$ cat config.mk
export PLATFORM = ihp-sg13g2
export DESIGN_NAME = qpu_exu_event_queue
export DESIGN_NICKNAME = d
export VERILOG_FILES = /design/src/rtl/qpu_exu_event_queue.sv
export SDC_FILE = /design/constraint.sdc
export NUM_CORES = 1
export LEC_CHECK = 0
export BUFFER_PORTS_ARGS = -buffer_cell sg13g2_buf_2
export CAP_MARGIN = 10
export CELL_PAD_IN_SITES_DETAIL_PLACEMENT = 1
export CELL_PAD_IN_SITES_GLOBAL_PLACEMENT = 1
export CORE_MARGIN = 25
export CORE_UTILIZATION = 25
export DETAILED_ROUTE_END_ITERATION = 8
export PLACE_DENSITY = 0.48
export SLEW_MARGIN = 25
export SYNTH_ARGS = -nofsm -noshare
export SYNTH_HDL_FRONTEND = slang
export SYNTH_SLANG_ARGS = --single-unit
$ cat constraint.sdc
create_clock -name clk -period 7.65 [get_ports clk]
set_input_delay 0.3825 -clock clk [delete_from_list [all_inputs] [get_ports clk]]
set_output_delay 0.3825 -clock clk [all_outputs]
set_load 0.01 [all_outputs]
$ cat src/rtl/qpu_exu_event_queue.sv
// qpu_exu_event_queue
//
// Timed event queue sitting behind the QIU write-back port. Buffers
// {tdata, oprand, edata} bundles, owns the QPU timeline counter (returned
// to the QIU as its time base) and issues each bundle when the timeline
// reaches its timestamp. Bundles whose timestamp is already in the past
// are issued immediately and raise a sticky late flag.
//
// Ports
//   clk, rst_n        clock, async active-low reset
//   evq_i_*           write-back handshake and event bundle from the QIU
//   tmr_en, tmr_clr   timeline run enable / synchronous clear
//   evq_flush         synchronous queue flush (also clears late flag)
//   evq_o_clk         current timeline value
//   evq_o_valid       one-cycle issue pulse with edata/oprand/time
//   evq_o_late_err    sticky late-event flag
//   evq_o_cnt/empty   queue occupancy
module qpu_exu_event_queue #(
   parameter int EVT_W  = 64,
   parameter int EVT_N  = 8,
   parameter int TIME_W = 32,
   parameter int DEPTH  = 8
) (
   input  logic                     clk,
   input  logic                     rst_n,
   input  logic                     evq_i_valid,
   output logic                     evq_i_ready,
   input  logic [EVT_W-1:0]         evq_i_edata,
   input  logic [EVT_N-1:0]         evq_i_oprand,
   input  logic [TIME_W-1:0]        evq_i_tdata,
   input  logic                     tmr_en,
   input  logic                     tmr_clr,
   input  logic                     evq_flush,
   output logic [TIME_W-1:0]        evq_o_clk,
   output logic                     evq_o_valid,
   output logic [EVT_W-1:0]         evq_o_edata,
   output logic [EVT_N-1:0]         evq_o_oprand,
   output logic [TIME_W-1:0]        evq_o_time,
   output logic                     evq_o_late_err,
   output logic [$clog2(DEPTH):0]   evq_o_cnt,
   output logic                     evq_o_empty
);

   localparam int AW = $clog2(DEPTH);
   localparam int PW = AW + 1;

   logic [TIME_W-1:0] mem_t_q [DEPTH];
   logic [EVT_N-1:0]  mem_o_q [DEPTH];
   logic [EVT_W-1:0]  mem_e_q [DEPTH];

   logic [PW-1:0]     wptr_q, rptr_q, cnt_q;
   logic [TIME_W-1:0] tl_q;
   logic              valid_q, late_err_q;
   logic [EVT_W-1:0]  edata_q;
   logic [EVT_N-1:0]  oprand_q;
   logic [TIME_W-1:0] time_q;

   logic              full, empty, push, pop, due, late;
   logic [TIME_W-1:0] head_t, diff;
   logic [AW-1:0]     waddr, raddr;

   assign waddr  = wptr_q[AW-1:0];
   assign raddr  = rptr_q[AW-1:0];
   assign head_t = mem_t_q[raddr];

   assign full   = (cnt_q == PW'(DEPTH));
   assign empty  = (cnt_q == '0);

   // Modular difference: a negative result (MSB set) means the timestamp
   // lies up to half the timeline range in the past.
   assign diff   = head_t - tl_q;
   assign due    = (diff == '0);
   assign late   = diff[TIME_W-1];

   // Ready depends only on the registered count, never on evq_i_valid.
   assign push   = evq_i_valid & ~full & ~evq_flush;
   assign pop    = ~empty & tmr_en & (due | late) & ~evq_flush;

   always_ff @(posedge clk) begin
      if (push) begin
         mem_t_q[waddr] <= evq_i_tdata;
         mem_o_q[waddr] <= evq_i_oprand;
         mem_e_q[waddr] <= evq_i_edata;
      end
   end

   always_ff @(posedge clk or negedge rst_n) begin
      if (!rst_n) begin
         wptr_q     <= '0;
         rptr_q     <= '0;
         cnt_q      <= '0;
         tl_q       <= '0;
         valid_q    <= 1'b0;
         late_err_q <= 1'b0;
         edata_q    <= '0;
         oprand_q   <= '0;
         time_q     <= '0;
      end else begin
         if (tmr_clr) begin
            tl_q <= '0;
         end else if (tmr_en) begin
            tl_q <= tl_q + TIME_W'(1);
         end

         if (evq_flush) begin
            wptr_q <= '0;
            rptr_q <= '0;
            cnt_q  <= '0;
         end else begin
            if (push) begin
               wptr_q <= wptr_q + PW'(1);
            end
            if (pop) begin
               rptr_q <= rptr_q + PW'(1);
            end
            case ({push, pop})
               2'b10:   cnt_q <= cnt_q + PW'(1);
               2'b01:   cnt_q <= cnt_q - PW'(1);
               default: cnt_q <= cnt_q;
            endcase
         end

         if (evq_flush) begin
            late_err_q <= 1'b0;
         end else if (pop && late) begin
            late_err_q <= 1'b1;
         end

         valid_q <= pop;
         if (pop) begin
            edata_q  <= mem_e_q[raddr];
            oprand_q <= mem_o_q[raddr];
            time_q   <= tl_q;
         end
      end
   end

   assign evq_i_ready    = ~full;
   assign evq_o_clk      = tl_q;
   assign evq_o_valid    = valid_q;
   assign evq_o_edata    = edata_q;
   assign evq_o_oprand   = oprand_q;
   assign evq_o_time     = time_q;
   assign evq_o_late_err = late_err_q;
   assign evq_o_cnt      = cnt_q;
   assign evq_o_empty    = empty;

endmodule

==> impl_metrics.env, run 1 <==
export IMPL_outcome="finished, violations left"
export IMPL_violations="fanout limit"
export IMPL_slew_viol_final=0
export IMPL_grt_pass1_wl_microns=269000
export IMPL_drtIter0Drc=880
export IMPL_clk_pin_slew_worst_paths_ns=0.02
export IMPL_die_w_microns=633
export IMPL_gp_congestion=0.506
export IMPL_top_layer_used="Metal5"
export IMPL_ys_types=39
export IMPL_startpoint_type="register"
export IMPL_root_buffer="buf_16"
export IMPL_critPathBufInv=10
export IMPL_clock_fmax_mhz=188
export IMPL_synthMuxAreaShare=0.282
export IMPL_hold_worst_slack_ns=0.197
export IMPL_min_period_over_period=0.694
export IMPL_min_path_type="in2reg"
export IMPL_grt_usage=0.0599
export IMPL_clock_latency_ns=0.44
export IMPL_htree_num_levels=5
export IMPL_slew_headroom=0.496
export IMPL_rsz0062_at_grt="no"
export IMPL_crit_required_ns=7.95
export IMPL_p_comb_frac=0.111
export IMPL_cp_top_family="buffers and inverters"
export IMPL_maxCapViolations=0
export IMPL_synth_top_cell_by_area="dfrbpq_1"
export IMPL_wl_metal2_microns=96500
export IMPL_dpl_hpwl_microns=141000
export IMPL_synth_top_area_share=0.566
export IMPL_synthXorXnorAreaFrac=0.0115
export IMPL_tns_ns=0
export IMPL_tap_cell_count=0
export IMPL_rows=153
export IMPL_core_sq_um=336000
export IMPL_fillCellCount=22652
export IMPL_drv_fanout=1
export IMPL_initial_core_util=0.252
export IMPL_synth_comb_area_leader="multiplexers"
export IMPL_wl_microns=188000
export IMPL_drive_gt1_frac=0.0988
export IMPL_cts_sinks=980
export IMPL_crit_path_frequent_cell="buf_1"
export IMPL_antenna_found_initial=3
export IMPL_synth_seq_cells=980
export IMPL_die_area_sq_um=400000
export IMPL_critPathMaxStageDelay_ns=0.49
export IMPL_synth_area_top_cells="dfrbpq_1, mux2_1, mux4_1, buf_1, o21ai_1"
export IMPL_dr_pass1_iters=4
export IMPL_cpMaxStageDelayCell="a221oi_1"
export IMPL_ant_nets=0
export IMPL_avgRoutedWirePerCell_microns=40.5
export IMPL_ys_warn_count=1
export IMPL_layout_common_cells="dfrbpq_1, mux2_1, tiehi, buf_1, buf_2"
export IMPL_io_buffers=253
export IMPL_ys_seq_area_frac=0.566
export IMPL_leakagePower_nw=15100
export IMPL_ir_drop_v=0.00175
export IMPL_endpoint_kind="register"
export IMPL_syn_area_per_cell_sq_um=24.5
export IMPL_ff_latch_area_sq_um=48000
export IMPL_min_period_ns=5.31
export IMPL_synthCells=3456
export IMPL_cp_arrival_ns=5.61
export IMPL_area_growth_pct=17.5
export IMPL_routed_wl_metal4_microns=1150
export IMPL_ios=254
export IMPL_cts_buffers_inserted=172
export IMPL_pwr_share_clk=0.335
export IMPL_final_hold_violation_count=0
export IMPL_vias=27818
export IMPL_yosys_area_share_simple=0.0602
export IMPL_p_int_mw=12.4
export IMPL_power_density_nw_per_um2=152
export IMPL_cts_tree="built"
export IMPL_grt_max_degree=17
export IMPL_crit_fanout=8
export IMPL_p_seq_frac=0.554
export IMPL_ctsResizeCount=0
export IMPL_fin_nets=4732
export IMPL_grt_pass1_vias=31893
export IMPL_synth_compound_area_frac=0.0325
export IMPL_p_switching_mw=2.77
export IMPL_viasPerCell=6.01
export IMPL_clockBufferDepth=4
export IMPL_drc=0
export IMPL_worst_pin_slew_ns=1.26
export IMPL_wl_metal3_microns=89900
export IMPL_syn_area_sq_um=84800
export IMPL_finClkSkew_ns=0.0195
export IMPL_multi_input_comb_area_sq_um=32800
export IMPL_overflow=0
export IMPL_setup_viol=0
export IMPL_switching_share=0.183
export IMPL_final_common_cell="dfrbpq_1"
export IMPL_die_height_microns=633
export IMPL_critical_path_class="reg2reg"
## metal layers
metal / global-route usage / vias up
Metal3: 0.106 / 91
Metal5: 0 / -
Metal4: 0.000257 / 4
Metal2: 0.136 / 12897
Metal1: - / 14826
## metrics by stage
| step | util | power [mW] | cells | worst slack [ns] | cell area, sq um |
|---|---|---|---|---|---|
| final | 0.296 | 15.2 | 4627 | 2.34 | 99700 |
| after floorplan | - | 9.62 | 4287 | 4.65 | 90900 |
| after global placement | 0.272 | 10.2 | 4446 | 2.26 | 91600 |
| after detailed placement | 0.272 | 10.2 | 4446 | 2.20 | 91600 |
| after global routing | 0.296 | 15.8 | 4626 | 1.74 | 99600 |
| after CTS | 0.296 | 15.3 | 4626 | 2.16 | 99600 |
## what timing repair did
item,in CTS,in global routing
hold endpoints to repair,3,0
setup buffers,0,0
hold buffers,2,0
## power by group through the flow
stage / combinational [mW] / sequential [mW] / clock [mW]
detailed placement: 1.72 / 8.48 / 0
floorplan: 1.22 / 8.40 / 0
CTS: 1.73 / 8.43 / 5.17
finish: 1.69 / 8.42 / 5.09
global route: 1.88 / 8.49 / 5.38
global placement: 1.71 / 8.48 / 0
## synthesized netlist by cell type
master and number:
o21ai_1 141, buf_2 21, nor3_1 27, nand3b_1 5
mux4_1 193, or4_1 6, nor2b_2 2, xnor2_1 54
buf_8 32, a21o_1 9, xor2_1 13, nor3_2 3
a21oi_2 2, nor2_2 4, buf_1 321, nand2_1 142
and2_1 25, inv_1 41, or2_1 13, nand2b_1 29
or3_1 12, nor4_2 5, a22oi_1 7, nand2_2 3
buf_16 6, nor2b_1 89, and4_1 7, a221oi_1 17
nand3_1 47, nand4_1 25, buf_4 19, a21oi_1 112
nor4_1 20, dfrbpq_1 980, nor2_1 102, nand2b_2 2
and3_1 5, mux2_1 914, tiehi 1
## flip-flops by register name, indices dropped and copies added (netlist names)
| name | count |
|---|---|
| evq_o_clk | 32 |
| evq_o_valid | 1 |
| evq_o_late_err | 1 |
| evq_o_edata | 64 |
| wptr_q | 3 |
| mem_e_q | 512 |
| evq_o_cnt | 4 |
| rptr_q | 3 |
| evq_o_oprand | 8 |
| mem_o_q | 64 |
| mem_t_q | 256 |
| evq_o_time | 32 |
## final timing paths
path	slack (ns)	to	cells past startpoint	start
hold / removal	0.20	evq_o_clk[0]	3	tmr_en
max in group asynchronous	5.90	evq_o_edata[11]	6	rst_n
setup / recovery	2.34	evq_o_edata[20]	25	rptr_q[0]
hold reg to reg	0.28	evq_o_edata[41]	2	evq_o_edata[41]
setup reg to reg	2.34	evq_o_edata[20]	25	rptr_q[0]
min in group asynchronous	0.32	evq_o_time[27]	1	rst_n
## cells by family after synthesis
family | Yosys count
muxes | 1107
DFF | 980
and+or+nand+nor | 573
buffers and inverters | 440
AOI/OAI and AO/OA | 288
xor gates and xnor gates | 67
other | 1
## tightest hold or removal path: stages
cell,delay [ns]
buf_2,0.10
xnor2_1,0.08
nor2_1,0.03
## cell type report
| type | count | area share |
|---|---|---|
| Tie cell | 832 | 0.0606 |
| Clock buffer | 177 | 0.0806 |
| Multi-Input combinational cell | 2035 | 0.329 |
| Antenna cell | 1 | 0.0000546 |
| Clock inverter | 1 | 0.000109 |
| Timing Repair Buffer | 560 | 0.0456 |
| Sequential cell | 980 | 0.482 |
| Inverter | 41 | 0.00224 |
No activity file was read; power rests on OpenSTA's default activity.
==> run 2, diff against run 1 <==
Settings changed: PLACE_DENSITY 0.48 to 0.49.
Clock period 7.65 ns to 4.5 ns, I/O delays scaled along.
==> run 2 against run 1 <==
Against the previous run:
- the run still ends with fanout limit unresolved
- clock power increased by 70%
- via count increased by 2.3%
- die area unchanged
- sequential share of layout area decreased by 1.1 points
- fmax increased by 30%
- critical path depth decreased by 2
- non-clock buffer count increased by 150
- global-route usage about the same
- sequential cell count unchanged
- critical endpoint is now evq_o_edata[24]
==> impl_metrics.env, run 2 (same netlist as run 1, synthesis figures left out) <==
export IMPL_viasPerCell=5.96
export IMPL_grt_pass1_wl_microns=272000
export IMPL_violations="fanout limit"
export IMPL_die_w_microns=633
export IMPL_top_regs="mem_e_q x512, mem_t_q x256"
export IMPL_dpl_hpwl_microns=141000
export IMPL_r2r_end="evq_o_edata[24]"
export IMPL_largest_register_ffs=512
export IMPL_drc=0
export IMPL_critPathBufInv=7
export IMPL_wl_microns=187000
export IMPL_routed_wl_metal4_microns=389
export IMPL_vias=28465
export IMPL_cp_arrival_ns=4.37
export IMPL_crit_chain="buf_2 -> buf_2 -> nand2_2 -> nor2_1 -> nor4_1 -> buf_1 -> a221oi_1 -> nor3_1 -> nor4_1 -> a221oi_1 -> o21ai_1 -> nand4_1 -> buf_1 -> nor4_1 -> nor4_2 -> or4_1 -> a21oi_2 -> nor2_2 -> buf_4 -> buf_1 -> buf_1 -> nand2_1 -> o21ai_1"
export IMPL_tap_cell_count=0
export IMPL_ir_drop_v=0.00265
export IMPL_overflow=0
export IMPL_cts_buffers_inserted=172
export IMPL_crit_end="evq_o_edata[24]"
export IMPL_grt_max_degree=17
export IMPL_clock_latency_ns=0.44
export IMPL_ant_nets=0
export IMPL_fillCellCount=22612
export IMPL_power_density_nw_per_um2=254
export IMPL_drtIter0Drc=832
export IMPL_crit_path_frequent_cell="buf_1"
export IMPL_drive_gt1_frac=0.107
export IMPL_rr_worst_depth=23
export IMPL_clock_fmax_mhz=245
export IMPL_clockBufferDepth=4
export IMPL_fin_nets=4882
export IMPL_root_buffer="buf_16"
export IMPL_htree_num_levels=5
export IMPL_critPathMaxStageDelay_ns=0.41
export IMPL_area_growth_pct=20.1
export IMPL_top_register="mem_e_q"
export IMPL_multi_input_comb_area_sq_um=32800
export IMPL_layout_common_cells="dfrbpq_1, mux2_1, tiehi, buf_2, buf_1"
export IMPL_endpoint_kind="register"
export IMPL_rsz0062_at_grt="no"
export IMPL_dr_pass1_iters=4
export IMPL_top_layer_used="Metal4"
export IMPL_io_buffers=253
export IMPL_leakagePower_nw=15000
export IMPL_gp_congestion=0.502
export IMPL_setup_viol=0
export IMPL_cpMaxStageDelayCell="nor4_1"
export IMPL_final_hold_violation_count=0
export IMPL_ios=254
export IMPL_cts_tree="built"
export IMPL_final_common_cell="dfrbpq_1"
export IMPL_avgRoutedWirePerCell_microns=39.2
export IMPL_finalPower_mw=25.9
export IMPL_cts_sinks=980
export IMPL_tns_ns=0
export IMPL_min_period_ns=4.07
export IMPL_crit_required_ns=4.79
export IMPL_maxCapViolations=0
export IMPL_critical_path_class="reg2reg"
export IMPL_finClkSkew_ns=0.0159
export IMPL_wl_metal3_microns=90200
export IMPL_ff_latch_area_sq_um=48000
export IMPL_worst_pin_slew_ns=0.873
export IMPL_slew_viol_final=0
export IMPL_die_height_microns=633
export IMPL_core_sq_um=336000
export IMPL_min_period_over_period=0.905
export IMPL_path_depth=23
export IMPL_slew_headroom=0.652
export IMPL_initial_core_util=0.252
export IMPL_antenna_found_initial=3
export IMPL_cp_top_family="simple AND/OR/NAND/NOR gates"
export IMPL_crit_fanout=8
export IMPL_outcome="finished, violations left"
export IMPL_rows=153
export IMPL_startpoint_type="register"
export IMPL_postLayoutCoreUtil=0.303
export IMPL_grt_pass1_vias=32588
export IMPL_min_path_type="in2reg"
export IMPL_wl_metal2_microns=96900
export IMPL_drv_fanout=1
export IMPL_grt_usage=0.0601
export IMPL_die_area_sq_um=400000
export IMPL_r2r_setup_slack_ns=0.43
export IMPL_startpoint="rptr_q[1]"
export IMPL_clk_pin_slew_worst_paths_ns=0.02
export IMPL_r2r_start="rptr_q[1]"
==> run 2: cell count changes in the layout (fill, tap and decap cells not counted) <==
cell	before	now
buf_2	257	298
buf_1	301	293
buf_8	0	4
buf_16	177	178
dlygate4sd3_1	2	107
nor4_2	6	7
nor4_1	19	18
buf_4	0	7
==> run 2: where the power goes <==
part           total [mW]  switching [mW]  internal (mW)
Clock                8.64            2.90           5.73
Sequential           14.3           0.507           13.8
Combinational        2.92            1.29           1.62
Total                25.9            4.70           21.2
==> run 2: repair_timing <==
item,4_1_cts,5_1_grt
setup buffers,0,6
hold endpoints to repair,837,0
setup endpoints to repair,0,106
gates resized for setup,0,5
hold buffers,107,0
==> run 2: cell type report <==
class | count | area share
Clock buffer | 177 | 0.0788
Timing Repair Buffer | 710 | 0.0669
Clock inverter | 1 | 0.000107
Sequential cell | 980 | 0.471
Inverter | 41 | 0.00219
Antenna cell | 1 | 0.0000534
Tie cell | 832 | 0.0592
Multi-Input combinational cell | 2035 | 0.322
==> run 2: worst min path at each step <==
stage / from / end / slack, ns / cells after the start
final: evq_i_valid / evq_o_cnt[3] / 0.19 / 5
after global routing: evq_i_valid / evq_o_cnt[3] / 0.03 / 5
after CTS: evq_i_valid / evq_o_cnt[2] / 0.01 / 4
after detailed placement: evq_o_edata[21] / evq_o_edata[21] / 0.28 / 2
after global placement: evq_o_time[14] / evq_o_time[14] / 0.27 / 2
after floorplan: evq_o_time[15] / evq_o_time[15] / 0.29 / 2
==> run 2: per-stage QoR <==
stage | area (sq um) | hold slack (ns) | setup WS, ns | cells
finish | 102000 | 0.187 | 0.426 | 4777
global route | 102000 | 0.0294 | 0.0142 | 4777
CTS | 102000 | 0.0135 | 0.0264 | 4770
detailed placement | 92100 | 0.276 | 0.0237 | 4485
global placement | 92100 | 0.272 | 0.0883 | 4485
floorplan | 90900 | 0.287 | 1.50 | 4287
==> run 2: per-layer routing <==
metal | GRT usage | vias up
Metal5 | 0 | -
Metal4 | 0 | 0
Metal3 | 0.107 | 57
Metal2 | 0.136 | 13271
Metal1 | - | 15137
==> run 2: tightest hold or removal path, delay by kind of cell <==
| family | cells | cell delay (ns) |
|---|---|---|
| mux | 1 | 0.11 |
| simple gates | 2 | 0.10 |
| buf+inv | 1 | 0.09 |
| xor+xnor | 1 | 0.08 |
==> run 3, diff against run 2 <==
Settings changed: CORE_ASPECT_RATIO set to 0.7.
Clock period 4.5 ns to 3.58 ns, I/O delays scaled along.
==> run 3 against run 2 <==
Against the previous run:
- the run still ends with fanout limit unresolved
- non-clock buffer count rose by 215
- sequential power rose by 26%
- setup slack got worse by 0.30 ns
- design area rose by 3.0%
==> impl_metrics.env, run 3 (same netlist as run 1, synthesis figures left out) <==
export IMPL_hold_path_end="evq_o_cnt[3]"
export IMPL_clock_fmax_mhz=289
export IMPL_hp_start="evq_i_valid"
export IMPL_grt_pass1_wl_microns=278000
export IMPL_rsz0062_at_grt="yes"
export IMPL_final_cells=4991
export IMPL_clock_latency_ns=0.43
export IMPL_wl_microns=192000
export IMPL_grt_max_degree=17
export IMPL_pwr_share_clk=0.331
export IMPL_dr_pass1_iters=4
export IMPL_wl_metal2_microns=91700
export IMPL_tns_ns=0
export IMPL_top_layer_used="Metal5"
export IMPL_drc=0
export IMPL_min_period_ns=3.45
export IMPL_r2r_end="evq_o_edata[59]"
export IMPL_hold_depth=5
export IMPL_diodes=0
export IMPL_fin_nets=5097
export IMPL_core_sq_um=337000
export IMPL_clk_pin_slew_worst_paths_ns=0.02
export IMPL_root_buffer="buf_16"
export IMPL_die_area_sq_um=401000
export IMPL_startpoint_type="register"
export IMPL_grt_pass1_vias=33893
export IMPL_clockBufferDepth=4
export IMPL_power_density_nw_per_um2=314
export IMPL_switching_share=0.185
export IMPL_drv_fanout=1
export IMPL_ir_drop_v=0.00429
export IMPL_vias=29137
export IMPL_layout_common_cells="dfrbpq_1, mux2_1, tiehi, buf_1, buf_2"
export IMPL_p_comb_frac=0.122
export IMPL_finClkSkew_ns=0.0150
export IMPL_place_area_sq_um=94000
export IMPL_crit_required_ns=3.87
export IMPL_finalPower_mw=32.9
export IMPL_overflow=0
export IMPL_outcome="finished, violations left"
export IMPL_antenna_found_initial=7
export IMPL_p_int_mw=26.8
export IMPL_min_period_over_period=0.965
export IMPL_gp_congestion=0.480
export IMPL_startpoint="rptr_q[0]"
export IMPL_min_path_type="in2reg"
export IMPL_grt_usage=0.0610
export IMPL_hold_worst_slack_ns=0.165
export IMPL_ant_nets=0
export IMPL_p_switching_mw=6.09
export IMPL_drive_gt1_frac=0.128
export IMPL_slew_headroom=0.746
export IMPL_routed_wl_metal4_microns=720
export IMPL_io_buffers=253
export IMPL_final_hold_violation_count=0
export IMPL_die_w_microns=746
export IMPL_drtIter0Drc=860
export IMPL_slew_viol_final=0
export IMPL_htree_num_levels=5
export IMPL_tap_cell_count=0
export IMPL_rr_worst_depth=26
export IMPL_top_regs="mem_e_q x512, mem_t_q x256"
export IMPL_rows=128
export IMPL_avgRoutedWirePerCell_microns=38.5
export IMPL_maxCapViolations=0
export IMPL_wl_metal3_microns=99800
export IMPL_crit_fanout=8
export IMPL_setup_viol=0
export IMPL_violations="fanout limit"
export IMPL_viasPerCell=5.84
export IMPL_finalInstanceArea_sq_um=105000
export IMPL_cts_tree="built"
export IMPL_initial_core_util=0.252
export IMPL_leakagePower_nw=14800
export IMPL_ios=254
export IMPL_area_growth_pct=23.7
export IMPL_worst_pin_slew_ns=0.638
export IMPL_r2r_start="rptr_q[0]"
export IMPL_post_place_cells=4667
export IMPL_cts_sinks=980
export IMPL_p_seq_frac=0.547
export IMPL_r2r_setup_slack_ns=0.13
export IMPL_largest_register_ffs=512
export IMPL_cts_buffers_inserted=172
export IMPL_final_common_cell="dfrbpq_1"
export IMPL_dpl_hpwl_microns=146000
export IMPL_critical_path_class="reg2reg"
export IMPL_cp_arrival_ns=3.74
export IMPL_top_register="mem_e_q"
export IMPL_die_height_microns=537
export IMPL_endpoint_kind="register"
[run 3: per-layer routing]
layer / up-vias / GRT usage
Metal5: - / 0
Metal4: 8 / 0.000102
Metal3: 113 / 0.118
Metal2: 13435 / 0.126
Metal1: 15581 / -
[run 3: repair_timing]
item / 4_1_cts / 5_1_grt
endpoints found under the setup margin: 112 / 111
hold buffers: 107 / 0
hold endpoints to repair: 849 / 0
pin swaps: 20 / 54
setup buffers: 19 / 24
gates resized for setup: 28 / 101
[run 3: stage by stage]
stage / setup WS, ns / utilization
after floorplan: 0.584 / -
after global placement: -0.250 / 0.279
after detailed placement: -0.297 / 0.279
after CTS: -0.00406 / 0.309
after global routing: -0.124 / 0.312
final: 0.125 / 0.312
[run 3: power groups by stage]
stage	sequential, mW	clock (mW)	combinational, mW
global route	18.2	11.6	4.47
global placement	18.1	0	3.86
detailed placement	18.2	0	3.88
floorplan	18.0	0	2.61
CTS	18.0	11.1	4.04
finish	18.0	10.9	4.02
[run 3: worst max-delay path: stages (launching register included)]
cell,delay (ns)
dfrbpq_2,0.21
buf_16,0.10
buf_8,0.09
buf_2,0.21
mux4_1,0.19
mux2_1,0.19
inv_1,0.09
a21oi_1,0.07
or4_1,0.21
a21o_2,0.18
nor3_2,0.15
buf_2,0.14
o21ai_1,0.08
a221oi_1,0.17
buf_4,0.15
nand2_2,0.06
buf_1,0.09
xnor2_1,0.07
nand4_1,0.19
a21oi_2,0.11
nor2_2,0.05
buf_8,0.09
buf_16,0.08
buf_16,0.08
buf_2,0.09
buf_8,0.08
o21ai_1,0.09
[run 3: how the worst max path moves through the flow]
stage / endpoint / cells past startpoint
3_3_place_gp: evq_o_edata[31] / 25
6_report: evq_o_edata[59] / 26
5_1_grt: evq_o_edata[23] / 27
3_5_place_dp: evq_o_edata[29] / 22
4_1_cts: evq_o_oprand[6] / 28
2_1_floorplan: evq_o_time[21] / 22
[run 3: area by class of cell]
cell class                 instances  area, sq um
clock buffer                     177         8030
clock inverter                     1         10.9
fill                           22556       232000
inverter                          41          223
multi-input combinational       2035        33000
sequential                       980        48000
tie                              832         6040
timing repair buffer             925         9700
